<file path="config.mk">
export PLATFORM = ihp-sg13g2
export DESIGN_NAME = branch_predictor_btb
export DESIGN_NICKNAME = d
export VERILOG_FILES = /design/src/rtl/branch_predictor_btb.sv
export SDC_FILE = /design/constraint.sdc
export NUM_CORES = 2
export LEC_CHECK = 0
export ABC_AREA = 1
export BUFFER_PORTS_ARGS = -buffer_cell sg13g2_buf_2
export CAP_MARGIN = 20
export CELL_PAD_IN_SITES_DETAIL_PLACEMENT = 1
export CELL_PAD_IN_SITES_GLOBAL_PLACEMENT = 2
export CORE_ASPECT_RATIO = 0.6
export CORE_MARGIN = 35
export CORE_UTILIZATION = 40
export DETAILED_ROUTE_END_ITERATION = 10
export HOLD_SLACK_MARGIN = 0.08
export PLACE_DENSITY = 0.87
export SLEW_MARGIN = 30
export SYNTH_ARGS = -nofsm -noshare
export SYNTH_HDL_FRONTEND = slang
export SYNTH_SLANG_ARGS = --single-unit
</file>
<file path="constraint.sdc">
create_clock -name clk -period 2.6 [get_ports clk]
set_clock_uncertainty 0.15 [all_clocks]
set_input_delay 0 -clock clk [delete_from_list [all_inputs] [get_ports clk]]
set_output_delay 0 -clock clk [all_outputs]
set_load 0.005 [all_outputs]
</file>
<file path="src/rtl/branch_predictor_btb.sv">
// Fetch-side branch target buffer with 2-bit saturating direction counters.
// IF looks up the current PC combinationally; ID resolves branches/jumps,
// flags mispredicts with the corrected PC and trains the table on the edge.
// Saturating counters track resolved conditional branches and mispredicts.
module branch_predictor_btb #(
    parameter int WORD_SIZE  = 16,
    parameter int INDEX_BITS = 4,
    parameter int TAG_BITS   = WORD_SIZE - INDEX_BITS
) (
    input  logic                 clk,
    input  logic                 reset_n,
    input  logic [WORD_SIZE-1:0] if_pc,
    output logic                 pred_taken,
    output logic [WORD_SIZE-1:0] pred_next_pc,
    input  logic                 id_valid,
    input  logic                 id_is_branch,
    input  logic                 id_is_jump,
    input  logic [WORD_SIZE-1:0] id_pc,
    input  logic                 id_bcond,
    input  logic [WORD_SIZE-1:0] id_target,
    input  logic                 id_pred_taken,
    input  logic [WORD_SIZE-1:0] id_pred_next_pc,
    output logic                 mispredict,
    output logic [WORD_SIZE-1:0] correct_pc,
    output logic [WORD_SIZE-1:0] branch_count,
    output logic [WORD_SIZE-1:0] miss_count
);

    localparam int                   ENTRIES   = 1 << INDEX_BITS;
    localparam logic [WORD_SIZE-1:0] PC_ONE    = WORD_SIZE'(1);
    localparam logic [WORD_SIZE-1:0] COUNT_MAX = '1;
    localparam logic [1:0]           CTR_INIT  = 2'b01;  // weakly not-taken
    localparam logic [1:0]           CTR_ALLOC = 2'b10;  // weakly taken
    localparam logic [1:0]           CTR_JUMP  = 2'b11;  // strongly taken

    // Flattened read views of the per-entry registers held in g_entry.
    logic                 entry_valid  [ENTRIES];
    logic [TAG_BITS-1:0]  entry_tag    [ENTRIES];
    logic [WORD_SIZE-1:0] entry_target [ENTRIES];
    logic [1:0]           entry_ctr    [ENTRIES];
    logic [ENTRIES-1:0]   entry_we;

    // ------------------------------------------------------------------
    // IF lookup: reads pre-edge table contents, no bypass from training.
    // ------------------------------------------------------------------
    logic [INDEX_BITS-1:0] if_idx;
    logic [TAG_BITS-1:0]   if_tag;
    logic                  if_hit;

    assign if_idx       = if_pc[INDEX_BITS-1:0];
    assign if_tag       = if_pc[WORD_SIZE-1:INDEX_BITS];
    assign if_hit       = entry_valid[if_idx] && (entry_tag[if_idx] == if_tag);
    assign pred_taken   = if_hit && entry_ctr[if_idx][1];
    assign pred_next_pc = pred_taken ? entry_target[if_idx] : if_pc + PC_ONE;

    // ------------------------------------------------------------------
    // ID resolution. A jump is always taken and overrides the branch flag.
    // The carried next PC alone decides a mispredict; the carried taken bit
    // is implied by it and deliberately not consulted.
    // ------------------------------------------------------------------
    logic                 id_control;
    logic                 id_actual_taken;
    logic [WORD_SIZE-1:0] id_actual_pc;
    logic                 unused_pred_taken;

    assign unused_pred_taken = id_pred_taken;
    assign id_control        = id_is_branch || id_is_jump;
    assign id_actual_taken   = id_is_jump ? 1'b1 : id_bcond;
    assign id_actual_pc      = id_actual_taken ? id_target : id_pc + PC_ONE;
    assign mispredict        = id_valid && id_control && (id_pred_next_pc != id_actual_pc);
    assign correct_pc        = mispredict ? id_actual_pc : '0;

    // ------------------------------------------------------------------
    // Training: decide whether and what to write into the ID entry.
    // ------------------------------------------------------------------
    logic [INDEX_BITS-1:0] id_idx;
    logic [TAG_BITS-1:0]   id_tag;
    logic                  id_hit;
    logic [1:0]            id_entry_ctr;
    logic [WORD_SIZE-1:0]  id_entry_target;
    logic                  wr_en;
    logic [WORD_SIZE-1:0]  wr_target;
    logic [1:0]            wr_ctr;

    assign id_idx          = id_pc[INDEX_BITS-1:0];
    assign id_tag          = id_pc[WORD_SIZE-1:INDEX_BITS];
    assign id_hit          = entry_valid[id_idx] && (entry_tag[id_idx] == id_tag);
    assign id_entry_ctr    = entry_ctr[id_idx];
    assign id_entry_target = entry_target[id_idx];

    // Write-data selection: jumps always (re)install strongly taken, branch
    // hits nudge the counter, taken branch misses allocate weakly taken.
    always_comb begin
        wr_en     = 1'b0;
        wr_target = id_target;
        wr_ctr    = CTR_ALLOC;
        if (id_valid) begin
            if (id_is_jump) begin
                wr_en  = 1'b1;
                wr_ctr = CTR_JUMP;
            end else if (id_is_branch) begin
                if (id_hit) begin
                    wr_en = 1'b1;
                    if (id_bcond) begin
                        wr_target = id_target;
                        wr_ctr    = (id_entry_ctr == 2'b11) ? 2'b11 : id_entry_ctr + 2'd1;
                    end else begin
                        wr_target = id_entry_target;
                        wr_ctr    = (id_entry_ctr == 2'b00) ? 2'b00 : id_entry_ctr - 2'd1;
                    end
                end else if (id_bcond) begin
                    wr_en  = 1'b1;
                    wr_ctr = CTR_ALLOC;
                end
            end
        end
    end

    // ------------------------------------------------------------------
    // Table storage, one register set per entry.
    // ------------------------------------------------------------------
    genvar gi;
    generate
        for (gi = 0; gi < ENTRIES; gi++) begin : g_entry
            logic                 valid_reg;
            logic [TAG_BITS-1:0]  tag_reg;
            logic [WORD_SIZE-1:0] target_reg;
            logic [1:0]           ctr_reg;

            assign entry_we[gi] = wr_en && (id_idx == INDEX_BITS'(gi));

            // Entry state: cleared by reset (which wins over training), else
            // rewritten as a whole when this entry is the training target.
            always_ff @(posedge clk) begin
                if (!reset_n) begin
                    valid_reg  <= 1'b0;
                    tag_reg    <= '0;
                    target_reg <= '0;
                    ctr_reg    <= CTR_INIT;
                end else if (entry_we[gi]) begin
                    valid_reg  <= 1'b1;
                    tag_reg    <= id_tag;
                    target_reg <= wr_target;
                    ctr_reg    <= wr_ctr;
                end
            end

            assign entry_valid[gi]  = valid_reg;
            assign entry_tag[gi]    = tag_reg;
            assign entry_target[gi] = target_reg;
            assign entry_ctr[gi]    = ctr_reg;
        end
    endgenerate

    // ------------------------------------------------------------------
    // Statistics counters, saturating at all-ones.
    // ------------------------------------------------------------------
    logic [WORD_SIZE-1:0] branch_count_reg;
    logic [WORD_SIZE-1:0] branch_count_next;
    logic [WORD_SIZE-1:0] miss_count_reg;
    logic [WORD_SIZE-1:0] miss_count_next;

    // Next-count logic: hold unless an event occurs and headroom remains.
    always_comb begin
        branch_count_next = branch_count_reg;
        miss_count_next   = miss_count_reg;
        if (id_valid && id_is_branch && (branch_count_reg != COUNT_MAX)) begin
            branch_count_next = branch_count_reg + PC_ONE;
        end
        if (mispredict && (miss_count_reg != COUNT_MAX)) begin
            miss_count_next = miss_count_reg + PC_ONE;
        end
    end

    // Counter registers with synchronous clear.
    always_ff @(posedge clk) begin
        if (!reset_n) begin
            branch_count_reg <= '0;
            miss_count_reg   <= '0;
        end else begin
            branch_count_reg <= branch_count_next;
            miss_count_reg   <= miss_count_next;
        end
    end

    assign branch_count = branch_count_reg;
    assign miss_count   = miss_count_reg;

endmodule

</file>
== Yosys cells after proc, flatten, opt, wreduce, memory -nomap -nowiden ==
Index checks and enable logic that the tools add are counted.

* Divide/modulo/power cells: 0
* Multiplexer cells: 45
* Reductions and logical operators: 27
* Bitwise logic cells: 2
* Equal/unequal tests: 21
* Order comparisons: 2
* Add/sub/neg operators: 6
* Multipliers: 0
* Shift operators: 0

{| class="wikitable"
|+ Operator list
! operator !! count
|-
| $mux 16 || 12
|-
| $bmux 16 s4 || 2
|-
| $bmux 12 s4 || 2
|-
| $add 16x1->16 const B || 4
|-
| $mux 12 || 4
|-
| $eq 4x4->1 const B || 8
|-
| $ne 16x16->1 const B || 2
|-
| $eq 12x12->1 || 2
|-
| $logic_and 1x1->1 || 24
|-
| $mux 2 || 11
|-
| $bmux 2 s4 || 2
|-
| $eq 4x3->1 const B || 4
|-
| $ne 16x16->1 || 1
|-
| $ge 5x5->1 const B || 2
|-
| $mux 1 || 10
|-
| $not 4->5 || 2
|-
| $bmux 1 s4 || 2
|-
| $eq 4x2->1 const B || 2
|-
| $eq 4x1->1 const B || 1
|-
| $logic_not 4->1 || 1
|-
| $add 2x1->2 const B || 1
|-
| $eq 2x2->1 const B || 1
|-
| $logic_not 2->1 || 1
|-
| $sub 2x1->2 const B || 1
|-
| $logic_or 1x1->1 || 1
|}

* Bits in latches: 0
* RAM bits: 0
* Register bits: 528
* Logic and storage cells: 169
* Output and inout bits: 66
* Bits in read-only memories: 0
* Memories kept: 0

== Longest topological paths before layout ==
* Depth in word-level cells: 11
* Mapped depth: 23
* Gate-level depth less buffers: 19

== Worst setup path after synthesis ==
OpenSTA, ideal clock, no wires.

* Kind: reg2reg
* From: register miss_count_reg[0] (netlist: miss_count[0])
* To: register miss_count_reg[2] (netlist: miss_count[2])
* Data required time: 2,332 ps
* Library setup time: 118 ps
* Path buffers: 3
* Period minus slack after synthesis: 2,087 ps
* Slack: 513 ps
* Cell stages (with the launch flop): 22
* Arrival time: 1,819 ps
* Path through: dfrbpq_1 -> nand2_2 -> nor3_2 -> nand2_2 -> nor2_1 -> inv_1 -> nor3_2 -> nand2_2 -> nor2_1 -> inv_1 -> nor2_1 -> inv_1 -> nor3_2 -> nand2_1 -> nor2_2 -> nand2_1 -> buf_2 -> nand3_1 -> buf_8 -> buf_16 -> nand2_2 -> nor2b_2

* Cells in the longest elaborated chain, start to end: 2

{| class="wikitable"
|+ RTL lines
! what !! RTL line !! RTL
|-
| start: declaration || 160 || <nowiki>logic [WORD_SIZE-1:0] miss_count_reg;</nowiki>
|-
| start signal: assignment || 182 || <nowiki>miss_count_reg <= miss_count_next;</nowiki>
|-
| branches (longest 2 deep; another with $add 16x1->16) || -- ||
|}

Several ways; the timed one is not identified.
A chain may end at the register's enable or synchronous reset.

== Worst setup path in the final report ==
* From: input port id_pc[8]
* To: register miss_count_reg[14] (netlist: miss_count[14])

* Cells in the longest elaborated chain, start to end: 5

{| class="wikitable"
|+ RTL lines
! what !! RTL line !! RTL
|-
| start: declaration || 18 || <nowiki>input logic [WORD_SIZE-1:0] id_pc,</nowiki>
|-
| $add 16x1->16 || 69 || <nowiki>assign id_actual_pc = id_actual_taken ? id_target : id_pc + PC_ONE;</nowiki>
|-
| $mux 16 || 69 ||
|-
| $ne 16x16->1 || 70 || <nowiki>assign mispredict = id_valid && id_control && (id_pred_next_pc != id_actual_pc);</nowiki>
|-
| $logic_and 1x1->1 || 70 ||
|-
| $logic_and 1x1->1 || 170 || <nowiki>if (mispredict && (miss_count_reg != COUNT_MAX)) begin</nowiki>
|}

No other way between the ends.

==> reports/qor.csv <==
stage,metric,value,unit
status,status,"finished, violations left",
status,violations,max-fanout violations,
clock_tree,htreeDepth,4,
detailed_routing,drt.antenna.violating_nets,0,
power,seqPwrFrac,53.2,%
sta,fin_crit,2.546,ns
synthesis,syn-cell-area,56140,um^2
power,p_int,17.03,mW
floorplan,start_util,40.43,%
clock_tree,clk_path_buf_depth,3,
critical_path,regToRegSetupSlack,0.08,ns
layout,drive_gt1_share,13.53,%
placed_design,place.gp.congestion,0.5596,
global_route,grt_pass1_vias,34357,
detailed_routing,routed_wl,206.2,mm
synthesis,synthSimpleGateAreaFrac,24.35,%
clock_tree,clock_latency,0.34,ns
global_route,grt_max_degree,17,
layout,final_common_cell,nand2_1,
run,maxCapViolCount,0,
clock_tree,cts_tree,done,
global_route,grt_pass1_wl,291.1,mm
detailed_routing,wl_per_cell,40.24,um
synthesis,yosysSeqAreaShare,46.08,%
layout,design_area,71860,um^2
sta,drv_fanout,1,
critical_path,cp_data_arrival_time,2.60,ns
hold_path,whs_endpoint,pred_next_pc[15],
global_route,grt_overflow,0,
sta,setup_tns,0,ns
sta,drv_slew,0,
power,p_per_area,291.9,nW/um^2
critical_path,rr_startpoint,g_entry[10].tag_reg[7],
critical_path,cp-start-kind,input port,
power,swShare,18.76,%
synthesis,muxShareOfSynthArea,0,%
hold_path,hold_depth,4,
global_route,antenna_found_initial,0,
critical_path,path_max_fanout,6,
detailed_routing,dr.pass1.iters,5,
floorplan,rows,76,
placed_design,postPlaceCellArea,66320,um^2
synthesis,synth_seq_cells,528,
floorplan,io_pins,137,
synthesis,syn_inst,3981,
synthesis,synth.avg_cell_area,14.10,um^2
clock_tree,clkTransAtPathRegs,0.03,ns
layout,finalNetCount,5181,
sta,fmax,392.8,MHz
layout,final_cells,5123,
power,power_leakage,4096,nW
sta,period_share,97.92,%
synthesis,synth_compound_area_share,20.04,%
detailed_routing,vias,33086,
detailed_routing,drtIter0Drc,2195,
synthesis,yosys.cell_types.count,33,
layout,final_cell_mix,"nand2_1, a21oi_1, tiehi",
floorplan,core,138900,um^2
critical_path,cp.required,2.66,ns
placed_design,dp.cells,4963,
critical_path,reg2reg_to,g_entry[7].target_reg[0],
hold_path,hold_start,if_pc[15],
floorplan,die_w,553.7,um
critical_path,cp-end-kind,register,
layout,area_delta_synth_final,27.98,%
synthesis,synth_comb_area_leader,simple AND/OR/NAND/NOR gates,
detailed_routing,drcViolationCount,0,
sta,rsz0062_at_grt,true,
power,ir_drop,13.69,mV
synthesis,yosysWarnings,1,
clock_tree,cts_buffers,83,
sta,hold_ws,0.1518,ns
sta,hold_viol_final,0,
placed_design,port-buffer-count,135,
hold_path,hp-class,in -> out,
sta,tightest_slew,0.3897,ns
global_route,grtUsageTotal,12.90,%
sta,maxSlewHeadroom,84.46,%
placed_design,place_hpwl,162.3,mm
layout,largest_register_ffs,256,
floorplan,die_h,360.2,um
sta,setup_violations,0,
power,pwr-share-comb,7.6,%
clock_tree,clockRootBuffer,buf_16,
floorplan,die-area,199400,um^2
critical_path,rr_worst_depth,17,
critical_path,worstSetupPathType,in -> reg,
power,clockPowerShare,39.2,%
synthesis,synthFlopType,dfrbpq_1,
power,p_sw,3.934,mW
floorplan,taps,0,
synthesis,yosys.area_share.xor_xnor,1.034,%
clock_tree,cts.sinks,528,
detailed_routing,vias_per_cell,6.458,
[stage by stage]
step	util (%)	worst slack [ns]	power, mW
3_5_place_dp	47.76	-0.4998	12.71
3_3_place_gp	47.76	-0.3354	12.69
5_1_grt	51.74	-0.06991	21.35
2_1_floorplan	-	0.5133	11.98
4_1_cts	51.41	0.0005225	20.86
6_report	51.75	0.05414	20.97
[routing by layer]
| metal | track usage [%] | wire length (um) | up-vias |
|---|---|---|---|
| Metal1 | - | - | 15777 |
| Metal2 | 25.83 | 87740 | 15931 |
| Metal3 | 24.63 | 106200 | 1260 |
| Metal4 | 0.4997 | 9005 | 118 |
| Metal5 | 0.6233 | 3170 | - |
[critical path: stages]
cell	delay, ns
dlygate4sd3_1	0.37
buf_2	0.18
inv_1	0.20
nor3_2	0.16
nand4_1	0.19
buf_1	0.13
nand2_1	0.04
nand2_1	0.05
nand2_1	0.06
xor2_1	0.11
nand3_1	0.08
nor2_1	0.08
nand3_1	0.16
buf_1	0.11
buf_1	0.10
dlygate4sd3_1	0.40
nand4_1	0.05
nand2_1	0.05
nor2b_1	0.07
[area by class of cell]
cell class	instances	area (um^2)
Inverter	134	754.8
Fill cell	9722	67000
Sequential cell	528	25880
Timing Repair Buffer	922	11330
Antenna cell	1	5.443
Clock buffer	97	4400
Tie cell	528	3832
Multi-Input combinational cell	2913	25660
[worst max-delay path by stage]
stage	start	endpoint	slack [ns]	cells after the start
2_1_floorplan	miss_count[0]	miss_count[2]	0.51	21
3_3_place_gp	id_pc[0]	g_entry[12].ctr_reg[1]	-0.34	22
3_5_place_dp	id_pc[0]	g_entry[15].target_reg[2]	-0.50	24
4_1_cts	g_entry[0].tag_reg[5]	pred_next_pc[5]	0.0005	15
5_1_grt	g_entry[0].tag_reg[7]	g_entry[7].target_reg[7]	-0.07	17
6_report	id_pc[8]	miss_count[14]	0.05	19
[cell usage after synthesis (20+ instances only)]
cell type,instances,area share (%)
o21ai_1,62,1.0
buf_2,95,1.5
nand3_1,206,3.3
nand2b_1,25,0.40
a22oi_1,397,7.7
nor2b_1,52,0.84
buf_4,85,2.2
dfrbpq_1,528,46
nand4_1,45,0.87
xnor2_1,30,0.78
nor4_1,21,0.41
nor2_1,72,0.93
a21oi_1,666,11
buf_1,209,2.7
inv_1,126,1.2
nand2_1,1199,16
nor3_1,20,0.32
[power groups by stage]
stage | registers [mW] | clock network [mW] | logic (mW)
2_1_floorplan | 11.2 | 0 | 0.760
3_3_place_gp | 11.2 | 0 | 1.45
3_5_place_dp | 11.2 | 0 | 1.47
4_1_cts | 11.2 | 8.20 | 1.51
5_1_grt | 11.2 | 8.50 | 1.69
6_report | 11.2 | 8.23 | 1.59
[cell families after synthesis]
kind of cell,count (synthesis)
buf+inv,539
xor+xnor,40
compound gates,1149
flops,528
simple gates,1724
other cells,1
[repair_timing]
item | 4_1_cts | 5_1_grt
resized for setup | 6 | 72
hold buffers | 36 | 1
pin swaps | 3 | 20
setup buffers | 6 | 19
endpoints found under the hold margin | 315 | 1
endpoints found under the setup margin | 119 | 523
Power figures use the tool's default switching activity.
